<file path="config.mk">
export PLATFORM = ihp-sg13g2
export DESIGN_NAME = cpu_out_uart_tx_flat
export DESIGN_NICKNAME = d
export VERILOG_FILES = /design/src/rtl/cpu_out_uart_tx_if.sv /design/src/rtl/cpu_out_uart_tx.sv /design/src/flat_wrapper.sv
export SDC_FILE = /design/constraint.sdc
export NUM_CORES = 1
export LEC_CHECK = 0
export BUFFER_PORTS_ARGS = -buffer_cell sg13g2_buf_2
export CORE_MARGIN = 20
export CORE_UTILIZATION = 38
export DETAILED_ROUTE_END_ITERATION = 8
export GPL_ROUTABILITY_DRIVEN = 0
export PLACE_DENSITY = 0.58
export SLEW_MARGIN = 10
export SYNTH_ARGS = -nofsm -noshare
export SYNTH_HDL_FRONTEND = slang
export SYNTH_SLANG_ARGS = --single-unit
</file>
<file path="constraint.sdc">
create_clock -name clk_i -period 1.3 [get_ports clk_i]
set_input_delay 0 -clock clk_i [delete_from_list [all_inputs] [get_ports clk_i]]
set_output_delay 0 -clock clk_i [all_outputs]
set_load 0.02 [all_outputs]
</file>
<file path="src/rtl/cpu_out_uart_tx_if.sv">
// Store-output port between the CPU (master) and the UART consumer (slave).
interface cpu_out_uart_tx_if #(
  parameter int unsigned FIFO_DEPTH = 8
);

  logic                          write_i;
  logic [31:0]                   value_i;
  logic                          tx_o;
  logic                          busy_o;
  logic                          full_o;
  logic                          overflow_o;
  logic [$clog2(FIFO_DEPTH):0]   level_o;

  // Producer side: drives store strobes, observes line and FIFO status.
  modport master (
    output write_i,
    output value_i,
    input  tx_o,
    input  busy_o,
    input  full_o,
    input  overflow_o,
    input  level_o
  );

  // Consumer side: the FIFO + UART transmitter.
  modport slave (
    input  write_i,
    input  value_i,
    output tx_o,
    output busy_o,
    output full_o,
    output overflow_o,
    output level_o
  );

endinterface

</file>
<file path="src/rtl/cpu_out_uart_tx.sv">
// CPU store-output consumer: byte FIFO drained by a UART 8N1 transmitter.
// The producer has no backpressure; writes into a full FIFO are dropped and
// latch a sticky overflow flag.
module cpu_out_uart_tx #(
  parameter int unsigned CLKS_PER_BIT = 4,
  parameter int unsigned FIFO_DEPTH   = 8
) (
  input  logic                    clk_i,
  input  logic                    rstn_i,
  cpu_out_uart_tx_if.slave        bus_io
);

  localparam int unsigned PW = (FIFO_DEPTH > 1) ? $clog2(FIFO_DEPTH) : 1;
  localparam int unsigned LW = PW + 1;
  localparam int unsigned BW = (CLKS_PER_BIT > 1) ? $clog2(CLKS_PER_BIT) : 1;

  localparam logic [BW-1:0] BaudLast  = BW'(CLKS_PER_BIT - 1);
  localparam logic [LW-1:0] LevelFull = LW'(FIFO_DEPTH);

  typedef enum logic [1:0] {
    StIdle,
    StStart,
    StData,
    StStop
  } state_e;

  // FIFO storage and bookkeeping
  logic [7:0]    r_mem [FIFO_DEPTH];
  logic [PW-1:0] r_wptr;
  logic [PW-1:0] r_rptr;
  logic [LW-1:0] r_level;
  logic          r_overflow;

  // Transmitter state
  state_e        r_state;
  logic [BW-1:0] r_baud;
  logic [2:0]    r_bit;
  logic [7:0]    r_shift;
  logic          r_tx;
  logic          r_busy;

  // Next-state and control wires
  state_e        w_state_nxt;
  logic [BW-1:0] w_baud_nxt;
  logic [2:0]    w_bit_nxt;
  logic [7:0]    w_shift_nxt;
  logic          w_tx_nxt;
  logic          w_busy_nxt;
  logic          w_pop;
  logic          w_push;
  logic          w_drop;
  logic          w_full;
  logic          w_nonempty;
  logic          w_baud_last;
  logic [LW-1:0] w_level_nxt;
  logic [7:0]    w_head;

  // Only the low byte of a store is transmitted.
  logic          w_unused_value;
  assign w_unused_value = ^bus_io.value_i[31:8];

  assign w_full      = (r_level == LevelFull);
  assign w_nonempty  = (r_level != '0);
  assign w_push      = bus_io.write_i & ~w_full;
  assign w_drop      = bus_io.write_i & w_full;
  assign w_baud_last = (r_baud == BaudLast);
  assign w_head      = r_mem[r_rptr];
  // Pop is only ever issued with a non-empty FIFO, so this cannot underflow;
  // a full FIFO never pushes, so a same-edge pop cannot rescue a dropped byte.
  assign w_level_nxt = r_level + LW'(w_push) - LW'(w_pop);

  // FIFO storage write; contents need no reset since the pointers define validity.
  always_ff @(posedge clk_i) begin
    if (w_push) begin
      r_mem[r_wptr] <= bus_io.value_i[7:0];
    end
  end

  // FIFO pointers, level and sticky overflow flag.
  always_ff @(posedge clk_i or negedge rstn_i) begin
    if (!rstn_i) begin
      r_wptr     <= '0;
      r_rptr     <= '0;
      r_level    <= '0;
      r_overflow <= 1'b0;
    end else begin
      if (w_push) begin
        r_wptr <= r_wptr + 1'b1;
      end
      if (w_pop) begin
        r_rptr <= r_rptr + 1'b1;
      end
      r_level <= w_level_nxt;
      if (w_drop) begin
        r_overflow <= 1'b1;
      end
    end
  end

  // FSM state register together with its datapath and registered outputs.
  always_ff @(posedge clk_i or negedge rstn_i) begin
    if (!rstn_i) begin
      r_state <= StIdle;
      r_baud  <= '0;
      r_bit   <= '0;
      r_shift <= '0;
      r_tx    <= 1'b1;
      r_busy  <= 1'b0;
    end else begin
      r_state <= w_state_nxt;
      r_baud  <= w_baud_nxt;
      r_bit   <= w_bit_nxt;
      r_shift <= w_shift_nxt;
      r_tx    <= w_tx_nxt;
      r_busy  <= w_busy_nxt;
    end
  end

  // Next-state logic: bit timing, shifter and FIFO pop decisions.
  always_comb begin
    w_state_nxt = r_state;
    w_baud_nxt  = r_baud + 1'b1;
    w_bit_nxt   = r_bit;
    w_shift_nxt = r_shift;
    w_pop       = 1'b0;
    case (r_state)
      StIdle: begin
        w_baud_nxt = '0;
        if (w_nonempty) begin
          w_pop       = 1'b1;
          w_shift_nxt = w_head;
          w_state_nxt = StStart;
        end
      end
      StStart: begin
        if (w_baud_last) begin
          w_baud_nxt  = '0;
          w_bit_nxt   = '0;
          w_state_nxt = StData;
        end
      end
      StData: begin
        if (w_baud_last) begin
          w_baud_nxt  = '0;
          w_shift_nxt = {1'b0, r_shift[7:1]};
          if (r_bit == 3'd7) begin
            w_state_nxt = StStop;
          end else begin
            w_bit_nxt = r_bit + 1'b1;
          end
        end
      end
      StStop: begin
        if (w_baud_last) begin
          w_baud_nxt = '0;
          // Chain straight into the next start bit when more data is waiting.
          if (w_nonempty) begin
            w_pop       = 1'b1;
            w_shift_nxt = w_head;
            w_state_nxt = StStart;
          end else begin
            w_state_nxt = StIdle;
          end
        end
      end
      default: begin
        w_baud_nxt  = '0;
        w_state_nxt = StIdle;
      end
    endcase
  end

  // Output decode from the upcoming state so tx/busy come straight from flops.
  always_comb begin
    w_tx_nxt   = 1'b1;
    w_busy_nxt = (w_state_nxt != StIdle);
    case (w_state_nxt)
      StStart: w_tx_nxt = 1'b0;
      StData:  w_tx_nxt = w_shift_nxt[0];
      default: w_tx_nxt = 1'b1;
    endcase
  end

  assign bus_io.tx_o       = r_tx;
  assign bus_io.busy_o     = r_busy;
  assign bus_io.full_o     = w_full;
  assign bus_io.overflow_o = r_overflow;
  assign bus_io.level_o    = r_level;

endmodule

</file>
<file path="src/flat_wrapper.sv">
// flat-port wrapper written by rule: the top's interface ports become plain ports
module cpu_out_uart_tx_flat 
#(
  parameter int unsigned CLKS_PER_BIT = 4,
  parameter int unsigned FIFO_DEPTH   = 8
)
  (clk_i, rstn_i, bus_io_write_i, bus_io_value_i, bus_io_tx_o, bus_io_busy_o, bus_io_full_o, bus_io_overflow_o, bus_io_level_o);
  cpu_out_uart_tx_if #(.FIFO_DEPTH(FIFO_DEPTH)) bus_io_i ();
  input  logic clk_i;
  input  logic rstn_i;
  input wire logic [$bits(bus_io_i.write_i)-1:0] bus_io_write_i;
  input wire logic [$bits(bus_io_i.value_i)-1:0] bus_io_value_i;
  output wire logic [$bits(bus_io_i.tx_o)-1:0] bus_io_tx_o;
  output wire logic [$bits(bus_io_i.busy_o)-1:0] bus_io_busy_o;
  output wire logic [$bits(bus_io_i.full_o)-1:0] bus_io_full_o;
  output wire logic [$bits(bus_io_i.overflow_o)-1:0] bus_io_overflow_o;
  output wire logic [$bits(bus_io_i.level_o)-1:0] bus_io_level_o;
  assign bus_io_i.write_i = bus_io_write_i;
  assign bus_io_i.value_i = bus_io_value_i;
  assign bus_io_tx_o = bus_io_i.tx_o;
  assign bus_io_busy_o = bus_io_i.busy_o;
  assign bus_io_full_o = bus_io_i.full_o;
  assign bus_io_overflow_o = bus_io_i.overflow_o;
  assign bus_io_level_o = bus_io_i.level_o;
  cpu_out_uart_tx #(.CLKS_PER_BIT(CLKS_PER_BIT), .FIFO_DEPTH(FIFO_DEPTH)) u_core (.clk_i(clk_i), .rstn_i(rstn_i), .bus_io(bus_io_i));
endmodule
</file>
==> qor.txt, run 1 <==
RUN STATUS
--------------------------------------------------------------------------------------
Status                                                                    finished, violations left
Failing checks                                                            fanout limit

WORST SETUP PATH
--------------------------------------------------------------------------------------
Endpoint class of the critical path                                               flop
Series of cell instances along the critical path                          nor3_2 > a21o_1 > nor2_1 > nand3_1 > buf_4 > mux2_1
WP data required                                                               1.47 ns
Critical path origin                                                      u_core.bus_io.level_o[1]
Launch point of the worst reg-to-reg path                                 u_core.bus_io.level_o[1]
Max Fanout on Critical Path                                                          8
Delay contributed by the slowest stage of the critical path                    0.23 ns
CP startpoint kind                                                                flop
Slowest stage cell on the critical path                                         a21o_1
Data arrival time of the worst path                                            1.37 ns
Worst Path Class, Setup                                                        reg2reg

CLOCK TREE
--------------------------------------------------------------------------------------
Clock latency at the later pin of the worst-skew pair                          0.29 ns
Number of CTS-inserted buffers                                                      17
Clock tree from TritonCTS                                                        built
Maximum buffer depth of the clock tree                                               2
Clock root buffer                                                                buf_8
Clock transition at path regs                                                  0.03 ns
Sinks on Clock Net                                                                  92
Number of H-tree levels                                                              4
Post-CTS setup repair buffer count                                                   0

ROUTING
--------------------------------------------------------------------------------------
TritonRoute pass-1 iters                                                             4
Via count                                                                         2726
DR iter-0 viols                                                                    119
Post-detailed-routing wire length                                             12500 um
Final antenna-violating net count                                                    0
Final routed wire length divided by cell count                                 27.1 um
Vias per std cell                                                                 5.91
DRC violation count after routing                                                    0

SYNTHESIS
--------------------------------------------------------------------------------------
Dominant cells by area after synthesis                                    dfrbpq_1, mux2_1, mux4_1
Mean instance size in the synthesized netlist                                23.6 um^2
Yosys warnings                                                                       1
Sequential-to-total area share from yosys stat                                   0.539
Largest area contributor in the netlist                                       dfrbpq_1
Area fraction of the dominant cell type after synthesis                          0.539
Flop and latch count out of synthesis                                               92
Number of cells produced by synthesis                                              354
Number of distinct standard cells referenced by the synthesized netlist             33
Total standard cell area after synthesis                                     8370 um^2
Synth Flop Type                                                               dfrbpq_1

STA
--------------------------------------------------------------------------------------
Number of max-fanout violations in the final report                                  1
Fin Setup TNS                                                                     0 ns
Unrepaired setup endpoints after global routing                                     no
Worst-case hold slack                                                         0.285 ns
Transition time at the pin with the least slew margin                         0.251 ns
Ratio of final minimum period to clock period                                    0.918
Timing-limited maximum frequency                                             0.838 GHz
Final setup violating endpoints                                                      0
Final number of max-transition violations                                            0
Least setup slack across all paths after layout                               0.107 ns
Hold Fails Final Rpt                                                                 0
Min Clock Period, post-route                                                   1.19 ns
Fin Clk Skew                                                                0.00548 ns
Max transition margin                                                            0.900

FLOORPLANNING
--------------------------------------------------------------------------------------
Horizontal die dimension                                                        188 um
Chip height                                                                     188 um
Initial core utilization                                                         0.394
Tapcells inserted                                                                    0
Full die area                                                               35500 um^2
Core area                                                                   21200 um^2
Boundary Pins                                                                       43
Number of placement rows                                                            38

PWR
--------------------------------------------------------------------------------------
Pleak                                                                           796 nW
Pwr per Cell Area                                                         1290 nW/um^2
Worst IR Drop VDD                                                              30.1 mV
Total power draw                                                               12.4 mW

WORST HOLD PATH
--------------------------------------------------------------------------------------
Kind of path behind the tightest hold check                                    reg2reg
Start point of the worst min-delay path                                   u_core.bus_io.overflow_o

FINISH
--------------------------------------------------------------------------------------
Antenna Diode Count                                                                  0
Number of nets in the finished design                                              494
Area added between synthesis and finish                                          14.7%
Share of post-route cells with drive strength above 1                            0.124

PLACEMENT
--------------------------------------------------------------------------------------
I/O Buffers                                                                         18
Half-perimeter wire length of the detailed placement result                    8850 um
DP Worst Slack                                                                0.103 ns

GRT
--------------------------------------------------------------------------------------
Via count of the first global-routing pass                                        3052
Maximum number of pins on one net before global-route repair                        17
Grt ovf                                                                              0
Wire length of the first global-routing pass                                  20000 um
Global routing usage summed across all routing layers                           0.0497
Antenna violations before repair                                                     0

FLOW RUN
--------------------------------------------------------------------------------------
Max-capacitance violation count                                                      0

==> timing repair <==
action / in CTS / in global routing
endpoints found under the setup margin: 0 / 2
hold buffers: 10 / 0
hold endpoints to repair: 69 / 0
resized for setup: 0 / 1
==> cells in the mapped netlist (9+ instances only) <==
| cell type | instances |
|---|---|
| nor2_1 | 10 |
| buf_1 | 10 |
| buf_4 | 11 |
| nand2_1 | 20 |
| nor3_1 | 9 |
| dfrbpq_1 | 92 |
| buf_8 | 12 |
| inv_1 | 12 |
| mux2_1 | 73 |
| nand2b_1 | 9 |
| mux4_1 | 16 |
| nand3_1 | 12 |
| a21oi_1 | 10 |
==> state kept, by name, summed over array words and instances, names as in the netlist <==
signal	flops
u_core.bus_io.tx_o	1
u_core.r_state	2
u_core.r_shift	8
u_core.r_bit	3
u_core.bus_io.level_o	4
u_core.r_rptr	3
u_core.bus_io.overflow_o	1
u_core.r_wptr	3
u_core.r_baud	2
u_core.bus_io.busy_o	1
u_core.r_mem	64
==> critical path, delay by kind of cell (launching register included) <==
family | cells | cell delay (ns)
and+or+nand+nor | 3 | 0.32
muxes | 1 | 0.18
DFF | 1 | 0.20
buffers and inverters | 1 | 0.15
AOI/OAI and AO/OA | 1 | 0.23
==> worst paths after layout <==
check,end,slack (ns),cells after the start
hold reg to reg,u_core.bus_io.overflow_o,0.29,1
hold / removal,u_core.bus_io.overflow_o,0.29,1
setup / recovery,u_core.r_mem[0][3],0.11,6
max in group asynchronous,u_core.r_bit[1],0.54,4
setup reg to reg,u_core.r_mem[0][3],0.11,6
min in group asynchronous,u_core.bus_io.level_o[1],0.31,2
==> routing by layer <==
| layer | up-vias | wire, um | global-route usage |
|---|---|---|---|
| Metal1 | 1492 | - | - |
| Metal4 | 0 | 144 | 0 |
| Metal3 | 18 | 5650 | 0.0825 |
| Metal5 | - | 0 | 0 |
| Metal2 | 1216 | 6680 | 0.120 |
==> metrics by stage <==
step	std cells	util	area [um^2]
after detailed placement	430	0.408	8660
after global routing	461	0.452	9600
after floorplan	417	-	8830
final	461	0.452	9600
after CTS	461	0.452	9600
after global placement	430	0.408	8660
==> cell usage in the layout, fill, tap and decap left out, types with 5 or more instances in the layout <==
cell type / netlist / layout
dfrbpq_1: 92 / 92
mux2_1: 73 / 73
tiehi: 1 / 64
buf_2: 3 / 26
nand2_1: 20 / 20
buf_1: 10 / 19
inv_1: 12 / 16
mux4_1: 16 / 16
buf_16: 2 / 16
nand3_1: 12 / 12
a21oi_1: 10 / 10
nor2_1: 10 / 10
dlygate4sd3_1: 0 / 10
nor3_1: 9 / 9
nand2b_1: 9 / 9
xnor2_1: 8 / 8
a22oi_1: 8 / 8
o21ai_1: 6 / 6
nor4_1: 6 / 6
buf_4: 11 / 5
==> cell type report <==
type                       count  area [um^2]
fill                        1201        11600
clock inverter                 4         21.8
tie                           64          464
clock buffer                  17          749
multi-input combinational    211         3160
inverter                      12         65.3
sequential                    92         4510
timing repair buffer          61          633
==> power by group <==
group          internal [mW]  switching [mW]
Combinational           2.00            1.37
Clock                   1.85           0.838
Sequential              5.76           0.582
Total                   9.61            2.79
==> kinds of logic after synthesis <==
kind of cell,synth area share
buffers and inverters,0.0835
DFF,0.539
muxes,0.236
xor gates and xnor gates,0.0156
other,0.000867
and+or+nand+nor,0.0883
AOI/OAI and AO/OA,0.0373
No activity file was read; power rests on OpenSTA's default activity.
==> run 2: changes to the inputs <==
--- a/config.mk
+++ b/config.mk
@@ -15,3 +15,4 @@
 export SYNTH_ARGS = -nofsm -noshare
 export SYNTH_HDL_FRONTEND = slang
 export SYNTH_SLANG_ARGS = --single-unit
+export TNS_END_PERCENT = 10
==> constraint.sdc (replaced) <==
create_clock -name clk_i -period 1.3 [get_ports clk_i]
set_input_delay 0.065 -clock clk_i [delete_from_list [all_inputs] [get_ports clk_i]]
set_output_delay 0.065 -clock clk_i [all_outputs]
set_load 0.05 [all_outputs]
==> run 2 against run 1 <==
Effect of this change: the run still ends with fanout limit unresolved; wire length up 0.71%; via count shrank 0.48%; core utilization down 0.59 points; register-to-register slack barely moved; design area fell by 1.3%; combinational power is 3% higher; global-route usage about the same.
==> qor.txt, run 2 (synthesized netlist as in run 1, its figures left out) <==
STA
------------------------------------------------------------------------------------
Transition time at the pin with the least slew margin                       0.245 ns
Hold Fails Final Rpt                                                               0
Fin Clk Skew                                                              0.00473 ns
Number of max-fanout violations in the final report                                1
Final number of max-transition violations                                          0
Min Clock Period, post-route                                                 1.20 ns
Final setup violating endpoints                                                    0
Max transition margin                                                          0.902
Timing-limited maximum frequency                                           0.832 GHz
Ratio of final minimum period to clock period                                  0.925
Fin Setup TNS                                                                   0 ns
Unrepaired setup endpoints after global routing                                   no

CLOCK TREE
------------------------------------------------------------------------------------
Clock transition at path regs                                                0.03 ns
Resized Gates After CTS                                                            0
Post-CTS setup repair buffer count                                                 0
Number of H-tree levels                                                            4
Clock latency at the later pin of the worst-skew pair                        0.29 ns
Clock tree from TritonCTS                                                      built
Sinks on Clock Net                                                                92
Number of CTS-inserted buffers                                                    17
Quantity of hold-fixing buffers added after cts                                    2
Maximum buffer depth of the clock tree                                             2
Clock root buffer                                                              buf_8

WORST SETUP PATH
------------------------------------------------------------------------------------
Slowest stage cell on the critical path                                       a21o_1
Endpoint class of the critical path                                             flop
Count of buffering cells on the critical path with inverters included              1
Worst Path Class, Setup                                                      reg2reg
Crit path max-delay family                                              simple AND/OR/NAND/NOR gates
WP data required                                                             1.47 ns
Data arrival time of the worst path                                          1.38 ns
Series of cell instances along the critical path                        nor3_2 > a21o_1 > nor2_1 > nand3_1 > buf_4 > mux2_1
Delay contributed by the slowest stage of the critical path                  0.22 ns
Max Fanout on Critical Path                                                        8
CP startpoint kind                                                              flop

ROUTING
------------------------------------------------------------------------------------
TritonRoute pass-1 iters                                                           4
Vias per std cell                                                               6.00
Metal4 routed wirelength                                                      116 um
Final antenna-violating net count                                                  0
DR iter-0 viols                                                                  102
Metal3 WL                                                                    5520 um
Final routed wire length divided by cell count                               27.8 um
Via count                                                                       2713
Detailed-routing wirelength on Metal2                                        6930 um
DRC violation count after routing                                                  0
Post-detailed-routing wire length                                           12600 um

GRT
------------------------------------------------------------------------------------
Wire length of the first global-routing pass                                19800 um
Via count of the first global-routing pass                                      2953
Global routing usage summed across all routing layers                         0.0493
Antenna violations before repair                                                   0
Maximum number of pins on one net before global-route repair                      17
Grt ovf                                                                            0

PWR
------------------------------------------------------------------------------------
Internal Dissipation                                                         9.61 mW
Pwr per Cell Area                                                       1320 nW/um^2
Sequential share of power                                                      0.507
Worst IR Drop VDD                                                            17.8 mV
Combinational fraction of design power                                         0.278
Part of the total power dissipated in the clock network                        0.215
Pleak                                                                         803 nW
Net Sw Power                                                                 2.93 mW
Switching Share                                                                0.234

FINISH
------------------------------------------------------------------------------------
Final cell count without fillers                                                 452
Highest-count cells in the layout ignoring fill and taps                dfrbpq_1, mux2_1, tiehi
Register ranked first by flip-flop count                                u_core.r_mem
Fill cell instance count of the final layout                                    1203
Final instance area                                                        9470 um^2
Multi-input logic area                                                     3160 um^2
Number of nets in the finished design                                            485
Share of post-route cells with drive strength above 1                          0.122
Flip-flop count of the largest register, all copies and words added               64
Total area of sequential cells                                             4510 um^2
Most common cell after layout, fill and taps aside                          dfrbpq_1
Area added between synthesis and finish                                        13.2%
Antenna Diode Count                                                                0

FLOORPLANNING
------------------------------------------------------------------------------------
Chip height                                                                   188 um
Horizontal die dimension                                                      188 um
Full die area                                                             35500 um^2
Boundary Pins                                                                     43
Initial core utilization                                                       0.394
Number of placement rows                                                          38
Core area                                                                 21200 um^2
Tapcells inserted                                                                  0

FLOW RUN
------------------------------------------------------------------------------------
Max-capacitance violation count                                                    0

WORST HOLD PATH
------------------------------------------------------------------------------------
Kind of path behind the tightest hold check                                   in2reg

PLACEMENT
------------------------------------------------------------------------------------
Placed instance area                                                       8670 um^2
Post-Place Cells                                                                 429
Half-perimeter wire length of the detailed placement result                  8700 um
I/O Buffers                                                                       18

RUN STATUS
------------------------------------------------------------------------------------
Status                                                                  finished, violations left
Failing checks                                                          fanout limit

run 2: cell types whose count changed in the layout (fill, tap and decap cells not counted), sizes merged:
cell / delta
dlygate4sd3: -8
buf: -1
run 2: layout make-up:
cell class	instances	share of cell area
clock inverters	4	0.00230
inverters	12	0.00690
clock buffers	17	0.0791
repair buffers	52	0.0536
flip-flops and latches	92	0.476
multi-input cells	211	0.333
tie cells	64	0.0490
run 2: final timing paths:
kind	from	endpoint	slack [ns]	depth (start not counted)
min in group asynchronous	rstn_i	u_core.r_bit[2]	0.36	2
worst max-delay path	u_core.bus_io.level_o[1]	u_core.r_mem[0][3]	0.1	6
worst max register to register	u_core.bus_io.level_o[1]	u_core.r_mem[0][3]	0.1	6
max in group asynchronous	rstn_i	u_core.r_rptr[1]	0.63	3
worst min register to register	u_core.bus_io.overflow_o	u_core.bus_io.overflow_o	0.28	1
worst min-delay path	bus_io_value_i[0]	u_core.r_mem[1][0]	0.02	2
run 2: routing by layer:
layer | GRT usage | part of all wire
Metal3 | 0.0776 | 0.44
Metal4 | 0 | 0.0092
Metal5 | 0 | 0
Metal2 | 0.125 | 0.55
run 2: power by group through the flow:
| stage | Combinational (mW) | Sequential (mW) | Clock (mW) |
|---|---|---|---|
| final | 3.48 | 6.36 | 2.70 |
| after global routing | 3.77 | 6.48 | 2.84 |
| after CTS | 3.52 | 6.38 | 2.75 |
| after detailed placement | 3.49 | 6.40 | 0 |
| after global placement | 3.46 | 6.37 | 0 |
| after floorplan | 3.23 | 6.26 | 0 |
run 2: stage by stage:
stage               setup WS [ns]  utilization  hold WS, ns  power (mW)
global placement            0.113        0.408        0.274        9.83
detailed placement         0.0980        0.408        0.280        9.89
CTS                        0.0742        0.446      0.00661        12.6
finish                     0.0979        0.446       0.0210        12.5
global route               0.0123        0.446       0.0163        13.1
floorplan                  0.0254            -        0.162        9.49
